`config.mk`:
```
export PLATFORM = ihp-sg13g2
export DESIGN_NAME = arbitro_destino
export DESIGN_NICKNAME = d
export VERILOG_FILES = /design/src/rtl/arbitro_destino.sv
export SDC_FILE = /design/constraint.sdc
export NUM_CORES = 1
export LEC_CHECK = 0
export BUFFER_PORTS_ARGS = -buffer_cell sg13g2_buf_2
export CORE_MARGIN = 20
export CORE_UTILIZATION = 39
export DETAILED_ROUTE_END_ITERATION = 10
export HOLD_SLACK_MARGIN = 0.1
export PLACE_DENSITY = 0.62
export SLEW_MARGIN = 25
export SYNTH_ARGS = -nofsm -noshare
export SYNTH_HDL_FRONTEND = slang
export SYNTH_SLANG_ARGS = --single-unit
```
`constraint.sdc`:
```
create_clock -name clk -period 2.6 [get_ports clk]
set_clock_uncertainty 0.05 [all_clocks]
set_input_delay 0 -clock clk [delete_from_list [all_inputs] [get_ports clk]]
set_output_delay 0 -clock clk [all_outputs]
set_load 0.05 [all_outputs]
```
`src/rtl/arbitro_destino.sv`:
```
// ============================================================================
// Module   : arbitro_destino
// Brief    : Drains the intermediate FIFO one word at a time and routes each
//            word to one of four output FIFOs by its destination field.
// Revision : 1.0 - initial release
// ============================================================================
`default_nettype none

module arbitro_destino #(
    parameter int DATA_WIDTH = 6,
    parameter int DEST_LSB   = 4,
    parameter int CNT_WIDTH  = 5
) (
    input  logic                  clk,
    input  logic                  reset_L,
    input  logic [3:0]            state,
    input  logic                  empty_in,
    input  logic [DATA_WIDTH-1:0] data_in,
    input  logic                  almost_full0,
    input  logic                  almost_full1,
    input  logic                  almost_full2,
    input  logic                  almost_full3,
    output logic                  pop,
    output logic                  push0,
    output logic                  push1,
    output logic                  push2,
    output logic                  push3,
    output logic [DATA_WIDTH-1:0] data_out,
    output logic [CNT_WIDTH-1:0]  cnt0,
    output logic [CNT_WIDTH-1:0]  cnt1,
    output logic [CNT_WIDTH-1:0]  cnt2,
    output logic [CNT_WIDTH-1:0]  cnt3,
    output logic                  busy
);

    localparam logic [3:0] GLOBAL_ACTIVE = 4'b1000;
    localparam int         NUM_DEST      = 4;

    typedef enum logic [3:0] {
        S_IDLE    = 4'b0001,
        S_FETCH   = 4'b0010,
        S_CAPTURE = 4'b0100,
        S_SEND    = 4'b1000
    } fsm_t;

    fsm_t                  fsm_q, fsm_d;
    logic [DATA_WIDTH-1:0] hold_q, hold_d;
    logic [1:0]            dest_q, dest_d;
    logic [CNT_WIDTH-1:0]  cnt_q [NUM_DEST];
    logic [CNT_WIDTH-1:0]  cnt_d [NUM_DEST];
    logic [NUM_DEST-1:0]   push_vec;
    logic [NUM_DEST-1:0]   almost_full_vec;
    logic                  can_fetch;

    assign almost_full_vec = {almost_full3, almost_full2, almost_full1, almost_full0};

    // The emptiness check is made the cycle before the pop, so pop itself
    // depends on the FSM state alone.
    assign can_fetch = (state == GLOBAL_ACTIVE) && !empty_in;

    always_comb begin
        fsm_d    = fsm_q;
        hold_d   = hold_q;
        dest_d   = dest_q;
        push_vec = '0;
        for (int i = 0; i < NUM_DEST; i++) begin
            cnt_d[i] = cnt_q[i];
        end

        case (fsm_q)
            S_IDLE: begin
                if (can_fetch) begin
                    fsm_d = S_FETCH;
                end
            end
            S_FETCH: begin
                fsm_d = S_CAPTURE;
            end
            S_CAPTURE: begin
                hold_d = data_in;
                dest_d = data_in[DEST_LSB+1:DEST_LSB];
                fsm_d  = S_SEND;
            end
            S_SEND: begin
                // Only the addressed FIFO's almost_full can stall delivery.
                if (!almost_full_vec[dest_q]) begin
                    push_vec[dest_q] = 1'b1;
                    cnt_d[dest_q]    = cnt_q[dest_q] + CNT_WIDTH'(1);
                    fsm_d            = can_fetch ? S_FETCH : S_IDLE;
                end
            end
            default: begin
                fsm_d = S_IDLE;
            end
        endcase
    end

    always_ff @(posedge clk or negedge reset_L) begin
        if (!reset_L) begin
            fsm_q  <= S_IDLE;
            hold_q <= '0;
            dest_q <= '0;
            for (int i = 0; i < NUM_DEST; i++) begin
                cnt_q[i] <= '0;
            end
        end else begin
            fsm_q  <= fsm_d;
            hold_q <= hold_d;
            dest_q <= dest_d;
            for (int i = 0; i < NUM_DEST; i++) begin
                cnt_q[i] <= cnt_d[i];
            end
        end
    end

    // The hold register is what the output FIFOs see, so data_out stays
    // stable through a stall and keeps the last word after delivery.
    assign data_out = hold_q;
    assign pop      = (fsm_q == S_FETCH);
    assign busy     = (fsm_q != S_IDLE);
    assign push0    = push_vec[0];
    assign push1    = push_vec[1];
    assign push2    = push_vec[2];
    assign push3    = push_vec[3];
    assign cnt0     = cnt_q[0];
    assign cnt1     = cnt_q[1];
    assign cnt2     = cnt_q[2];
    assign cnt3     = cnt_q[3];

endmodule

`default_nettype wire

```
`ihp-sg13g2_excerpts/config.mk`:
```
# Some lines of ihp-sg13g2/config.mk
# A value set with ?= is a default, which the design's own settings replace.
export DONT_USE_CELLS += \
sg13g2_lgcp_1 \
sg13g2_sighold \
sg13g2_slgcp_1 \
sg13g2_dfrbp_2
export MIN_ROUTING_LAYER    ?= Metal2
export MAX_ROUTING_LAYER    ?= Metal5
```
`ihp-sg13g2_excerpts/tech.lef`:
```
# Some lines of ihp-sg13g2/lef/sg13g2_tech.lef
LAYER Metal2
  TYPE ROUTING ;
  DIRECTION VERTICAL ;
  PITCH 0.48 ;
  WIDTH 0.20 ;
END Metal2
LAYER Metal3
  TYPE ROUTING ;
  DIRECTION HORIZONTAL ;
  PITCH 0.42 ;
  WIDTH 0.20 ;
END Metal3
LAYER Metal4
  TYPE ROUTING ;
  DIRECTION VERTICAL ;
  PITCH 0.48 ;
  WIDTH 0.20 ;
END Metal4
LAYER Metal5
  TYPE ROUTING ;
  DIRECTION HORIZONTAL ;
  PITCH 0.42 ;
  WIDTH 0.20 ;
END Metal5
# Some lines of ihp-sg13g2/lef/sg13g2_stdcell.lef
SITE CoreSite
  CLASS CORE ;
  SIZE 0.48 BY 3.78 ;
END CoreSite
```
`ihp-sg13g2_excerpts/setRC.tcl`:
```
# Some lines of ihp-sg13g2/setRC.tcl
# Resistance in kohm and capacitance in pF, per um of wire. Final timing uses extracted values instead.
set_layer_rc -layer Metal2 -resistance 2.53519E-03 -capacitance 1.69121E-04
set_layer_rc -layer Metal3 -resistance 1.54329E-03 -capacitance 1.82832E-04
set_layer_rc -layer Metal4 -resistance 6.31424E-04 -capacitance 1.66454E-04
set_layer_rc -layer Metal5 -resistance 6.84051E-04 -capacitance 8.57431E-05
set_wire_rc -signal -resistance 2.07259E-03 -capacitance 1.73072E-04
set_wire_rc -clock -resistance 2.48603E-03 -capacitance 1.44812E-04
```
`ihp-sg13g2_excerpts/cells.lib`:
```
/* Parts of the Liberty data used for synthesis and timing (excerpt, values as in the source). It
   holds, for a selection of cell families, the type with the most total area after synthesis. Some
   cells of the worst setup path after layout are included. Some of that path's arcs have their
   delay table, in full. Other cells, attributes and tables are omitted. */
/* ihp-sg13g2/lib/sg13g2_stdcell_typ_1p20V_25C.lib */
library (sg13g2_stdcell_typ_1p20V_25C) {
  delay_model : table_lookup;
  capacitive_load_unit (1,pf);
  leakage_power_unit : "1pW";
  time_unit : "1ns";
  voltage_unit : "1V";
  input_threshold_pct_fall : 50;
  input_threshold_pct_rise : 50;
  nom_temperature : 25;
  nom_voltage : 1.2;
  output_threshold_pct_fall : 50;
  output_threshold_pct_rise : 50;
  slew_lower_threshold_pct_fall : 20;
  slew_lower_threshold_pct_rise : 20;
  slew_upper_threshold_pct_fall : 80;
  slew_upper_threshold_pct_rise : 80;
  operating_conditions (sg13g2_stdcell_typ_1p20V_25C) {
    process : 1;
    temperature : 25;
    voltage : 1.2;
  }
  lu_table_template (TIMING_DELAY_7x7ds1) {
    variable_1 : input_net_transition;
    variable_2 : total_output_net_capacitance;
  }
  cell (sg13g2_buf_1) {
    area : 7.2576;
    pin (X) {
      direction : "output";
      function : "A";
      timing () {
        related_pin : "A";
        timing_sense : positive_unate;
        timing_type : combinational;
        cell_rise (TIMING_DELAY_7x7ds1) {
          index_1 ("0.0186, 0.0966, 0.174, 0.3294, 0.6408, 1.263, 2.5074");
          index_2 ("0.001, 0.0234, 0.039, 0.0648, 0.108, 0.18, 0.3");
          values ( \
            "0.0497009, 0.115315, 0.158891, 0.230819, 0.350969, 0.551218, 0.884669", \
            "0.0829743, 0.149228, 0.192875, 0.26469, 0.385024, 0.585176, 0.91895", \
            "0.103788, 0.170779, 0.214343, 0.286279, 0.406452, 0.606907, 0.940268", \
            "0.132908, 0.202704, 0.246186, 0.317797, 0.437829, 0.63809, 0.971759", \
            "0.172056, 0.249008, 0.292117, 0.363637, 0.483223, 0.683356, 1.01661", \
            "0.224761, 0.315172, 0.358203, 0.429152, 0.5489, 0.747993, 1.08054", \
            "0.295565, 0.406667, 0.45348, 0.525325, 0.64542, 0.845755, 1.1786" \
          );
        }
      }
    }
    pin (A) {
      direction : "input";
      capacitance : 0.00226339;
      rise_capacitance : 0.00229273;
      fall_capacitance : 0.00223405;
    }
  }
  cell (sg13g2_dfrbpq_1) {
    area : 48.9888;
    cell_leakage_power : 510.516;
    pin (Q) {
      direction : "output";
      function : "IQ";
      timing () {
        related_pin : "CLK";
        timing_sense : non_unate;
        timing_type : rising_edge;
        cell_rise (TIMING_DELAY_7x7ds1) {
          index_1 ("0.0186, 0.0966, 0.174, 0.3294, 0.6408, 1.263, 2.5074");
          index_2 ("0.001, 0.0234, 0.039, 0.0648, 0.108, 0.18, 0.3");
          values ( \
            "0.156312, 0.221556, 0.264872, 0.336742, 0.456284, 0.655461, 0.98727", \
            "0.193883, 0.259702, 0.303134, 0.374646, 0.494267, 0.693571, 1.02603", \
            "0.219552, 0.28525, 0.328671, 0.400172, 0.519756, 0.718981, 1.05283", \
            "0.258003, 0.323679, 0.367198, 0.438686, 0.558207, 0.75734, 1.0894", \
            "0.313349, 0.378983, 0.422406, 0.494019, 0.613563, 0.812697, 1.14462", \
            "0.389671, 0.455303, 0.498808, 0.570266, 0.689911, 0.889149, 1.22102", \
            "0.492522, 0.55849, 0.601935, 0.673454, 0.793027, 0.992345, 1.32417" \
          );
        }
      }
    }
    pin (CLK) {
      direction : "input";
      capacitance : 0.00276968;
      rise_capacitance : 0.00296935;
      fall_capacitance : 0.00253673;
    }
    pin (D) {
      direction : "input";
      capacitance : 0.00141962;
      rise_capacitance : 0.00140953;
      fall_capacitance : 0.00142972;
    }
    pin (RESET_B) {
      direction : "input";
      capacitance : 0.00508666;
      rise_capacitance : 0.00509659;
      fall_capacitance : 0.00507838;
    }
    ff (IQ,IQN) {
      clear : "RESET_B'";
      clocked_on : "CLK";
      next_state : "D";
    }
  }
  cell (sg13g2_mux4_1) {
    area : 38.1024;
    cell_leakage_power : 464.975;
    pin (X) {
      direction : "output";
      function : "(A0*(!S0*!S1))+(A1*(S0*!S1))+(A2*(!S0*S1))+(A3*(S0*S1))";
    }
    pin (A0) {
      direction : "input";
      capacitance : 0.0027824;
      rise_capacitance : 0.00282588;
      fall_capacitance : 0.00273892;
    }
    pin (A1) {
      direction : "input";
      capacitance : 0.00275974;
      rise_capacitance : 0.00280055;
      fall_capacitance : 0.00271894;
    }
    pin (A2) {
      direction : "input";
      capacitance : 0.00278105;
      rise_capacitance : 0.0028228;
      fall_capacitance : 0.0027393;
    }
    pin (A3) {
      direction : "input";
      capacitance : 0.00284281;
      rise_capacitance : 0.00288339;
      fall_capacitance : 0.00280222;
    }
    pin (S0) {
      direction : "input";
      capacitance : 0.00824878;
      rise_capacitance : 0.00983066;
      fall_capacitance : 0.0066669;
    }
    pin (S1) {
      direction : "input";
      capacitance : 0.00501805;
      rise_capacitance : 0.0050733;
      fall_capacitance : 0.0049628;
    }
  }
  cell (sg13g2_o21ai_1) {
    area : 9.072;
    cell_leakage_power : 126.64;
    pin (Y) {
      direction : "output";
      function : "!((A1+A2)*B1)";
    }
    pin (A1) {
      direction : "input";
      capacitance : 0.00337155;
      rise_capacitance : 0.00346418;
      fall_capacitance : 0.00327892;
    }
    pin (A2) {
      direction : "input";
      capacitance : 0.0033406;
      rise_capacitance : 0.00352754;
      fall_capacitance : 0.00315366;
    }
    pin (B1) {
      direction : "input";
      capacitance : 0.00320963;
      rise_capacitance : 0.00329962;
      fall_capacitance : 0.00311964;
    }
  }
}
```
======== The excerpt's cells in the synthesized netlist ========
instances and area
  cell type                      count  total area (µm²)
  dfrbpq_1                       30     1469.7
  mux4_1                         6      228.6
  o21ai_1                        10     90.7
  buf_1                          2      14.5
  types not in the excerpt (21)  72     827.4
  all cells                      120    2630.9

======== Worst setup path after layout, arc by arc ========
With extracted wires. A load is pins plus wire; the timer also models wire resistance, so a delay can differ from the table's value at that load.
start of the path
  path kind ............................... register to register
  launch clock arrival .................... 0.2172 ns
arcs
  cell type      arc       transitions   input wire delay (ns)  input transition (ns)  load capacitance (pF)  cell delay (ns)  output arrival (ns)
  dfrbpq_1       CLK -> Q  rise -> rise  0.0000                 0.0364                 0.0426                 0.2832           0.5004
  buf_1          A -> X    rise -> rise  0.0001                 0.1773                 0.0478                 0.2389           0.7394
  mux4_1         S0 -> X   rise -> fall  0.0011                 0.1996                 0.0177                 0.3258           1.0663
  a21oi_1        A2 -> Y   fall -> rise  0.0003                 0.0872                 0.0031                 0.0924           1.1591
  dlygate4sd3_1  A -> X    rise -> rise  0.0000                 0.0574                 0.0036                 0.3742           1.5333
at the end point
  arrival ................................. 1.5334 ns
  required time ........................... 2.6510 ns
  slack ................................... 1.1176 ns

==> run summary <==
max-cap viol count: 0
syn_area_per_cell: 21.92 µm²
leading area contributor after synthesis: dfrbpq_1
HP Class: reg2reg
CTS Buffer Depth: 2
Yosys cell types: 25
Post-CTS Setup Inserts: 0
CTS tree: built
type of origin of the critical path: register
Critical Path, Cell by Cell: buf_1 -> mux4_1 -> a21oi_1 -> dlygate4sd3_1
area grow syn2layout: 30.21%
Pre-Repair DR Iteration Count: 4
Antenna Cells: 0
final number of setup-violating endpoints: 0
antenna viol nets, final: 0
kind of critical path: reg2reg
tap cells: 0
Die W: 122.1 µm
Metal2 Wirelength: 2773 µm
DP Wirelength: 4245 µm
fmax: 0.6746 GHz
WL Metal4: 60 µm
initial drt markers: 52
Post-Syn Area: 2631 µm²
Tightest Pin Transition: 342.3 ps
max-fanout violation count: 0
Clock Pin Slew Worst Setup and Hold Paths: 40 ps
dominant cells by area after synthesis: dfrbpq_1 (56%), mux4_1 (8.7%), mux2_1 (6.2%)
number of buffers added on ports: 48
post-synth top area share: 55.86%
Slew Limit Fails: 0
routed len/inst: 27.40 µm
die height: 122.1 µm
CP Capture Type: register
largest net degree at the start of global routing: 9
IO Pins: 49
Initial Util: 40.62%
status: completed
leakage: 215.0 nW
Worst path slowest cell: dlygate4sd3_1
Yosys reg bits: 30
vias in the first global route: 1232
DRC: 0
RSZ-0062 raised after global routing: false
Vias/cell: 5.920
nets: 216
share of layout cells above drive strength 1: 31.66%
CP arrival: 1530 ps
Num CTS Buffers: 9
Metal3 wire len: 2618 µm
row count: 21
CTS Root Cell: buf_4
Syn. warnings: 1
Max rail drop VDD: 2.267 mV
fin crit share: 57.02%
gr usage total: 5.218%
Core Region: 6477 µm²
post-synthesis instance total: 120
Final Wtd Congestion: 0.5298
WL final: 5452 µm
fin crit period: 1482 ps
Post-Syn Nets: 137
filler cell count: 349
initial antenna violation count: 0
Worst-Skew Late Latency: 220 ps
die area: 14920 µm²
first-pass GRT wire length: 8006 µm
crit-path max cell delay: 370 ps
Fin Setup TNS: 0 ps
endpoints failing hold: 0
Sink Count: 30
CP Data Required Time: 2650 ps
global route overflow: 0
via count: 1178
overall power: 911.7 µW
Power per Cell Area: 266.2 nW/µm²
H-tree depth: 3
Seq/Total Area, Yosys: 55.86%
worst-path maximum fanout: 8
cts repair resizes: 0
Slew headroom: 86.35%
==> worst paths after layout <==
kind | from | end | slack, ps | cells after the start
max | data_out[4] | fsm_q[1] | 1120 | 4
min | cnt3[4] | cnt3[4] | 250 | 2
max reg2reg | data_out[4] | fsm_q[1] | 1120 | 4
min reg2reg | cnt3[4] | cnt3[4] | 250 | 2
max in group asynchronous | reset_L | cnt0[4] | 1710 | 4
min in group asynchronous | reset_L | data_out[4] | 290 | 2
==> Yosys cell counts <==
| library cell | count |
|---|---|
| buf_8 | 1 |
| buf_16 | 1 |
| nor4_1 | 1 |
| o21ai_1 | 10 |
| nand2b_2 | 2 |
| nand3_1 | 2 |
| or4_1 | 1 |
| dfrbpq_1 | 30 |
| nand4_1 | 3 |
| buf_1 | 2 |
| nor3_1 | 2 |
| nor4_2 | 2 |
| a21o_1 | 1 |
| nand2b_1 | 3 |
| inv_1 | 3 |
| mux2_1 | 9 |
| xor2_1 | 4 |
| mux4_1 | 6 |
| mux2_2 | 1 |
| nand2_1 | 11 |
| nor2b_1 | 3 |
| nor2_1 | 11 |
| nor3_2 | 1 |
| a21oi_1 | 9 |
| or2_1 | 1 |
==> routing by layer <==
layer   vias up  GRT usage [%]  part of all wire (%)
Metal1      623              -                     -
Metal2      539          12.18                    51
Metal3       16          8.985                    48
Metal4        0        0.06515                   1.1
Metal5        -              0                     0
==> through the flow <==
step | utilization, % | cell area, µm² | setup slack (ps) | hold slack [ps] | cells
final | 52.89 | 3426 | 1118 | 254.2 | 199
after global routing | 52.89 | 3426 | 984.5 | 268.8 | 199
after global placement | 47.17 | 3055 | 1262 | 138.5 | 174
after floorplan | - | 2631 | 1044 | 47.01 | 120
after detailed placement | 47.17 | 3055 | 1240 | 143.3 | 174
after CTS | 52.89 | 3426 | 1103 | 259.0 | 199
==> power breakdown <==
group | switching (mW) | internal [mW]
Clock | 0.107 | 0.128
Sequential | 0.00182 | 0.625
Combinational | 0.0238 | 0.0257
==> cells by family after synthesis <==
kind of cell | Yosys count | synth area share (%)
flip-flops | 30 | 55.86
multiplexers | 16 | 15.66
AND/OR/NAND/NOR | 43 | 15.45
buffers and inverters | 7 | 3.793
XOR/XNOR | 4 | 2.207
AO/OA/AOI/OAI | 20 | 7.034
==> sequential cells by signal, summed over array words and instances (netlist names) <==
signal / cells
data_out: 6
fsm_q: 4
cnt2: 5
cnt1: 5
cnt0: 5
cnt3: 5
==> layout by cell type (no fill, tap or decap), drive strengths merged <==
cell          n
nand4         3
nand2b        5
xor2          4
nand2        11
mux4          6
nor3          3
nor2b         3
o21ai        10
or4           1
nand3         2
a21o          1
nor2         11
mux2         10
buf          67
dlygate4sd3  14
dfrbpq       30
inv           5
nor4          3
a21oi         9
or2           1
==> repair_timing <==
action                                  in CTS  in global routing
endpoints found under the setup margin       0                  0
hold buffers                                14                  0
hold endpoints to repair                    18                  0
==> worst max-delay path, delay by kind of cell, from the launching register on <==
kind,cells,cell delay (ps)
buffers and inverters,2,610
muxes,1,330
DFF,1,280
AOI/OAI and AO/OA,1,90
==> cell type report <==
type                    count  area, µm²  area share (%)
clock buffers               9      130.6           3.814
clock inverters             2      10.89          0.3178
inverters                   3      16.33          0.4767
multi-input cells          83       1061           30.99
flip-flops and latches     30       1470           42.90
repair buffers             72      736.6           21.50
Power figures use the tool's default switching activity.
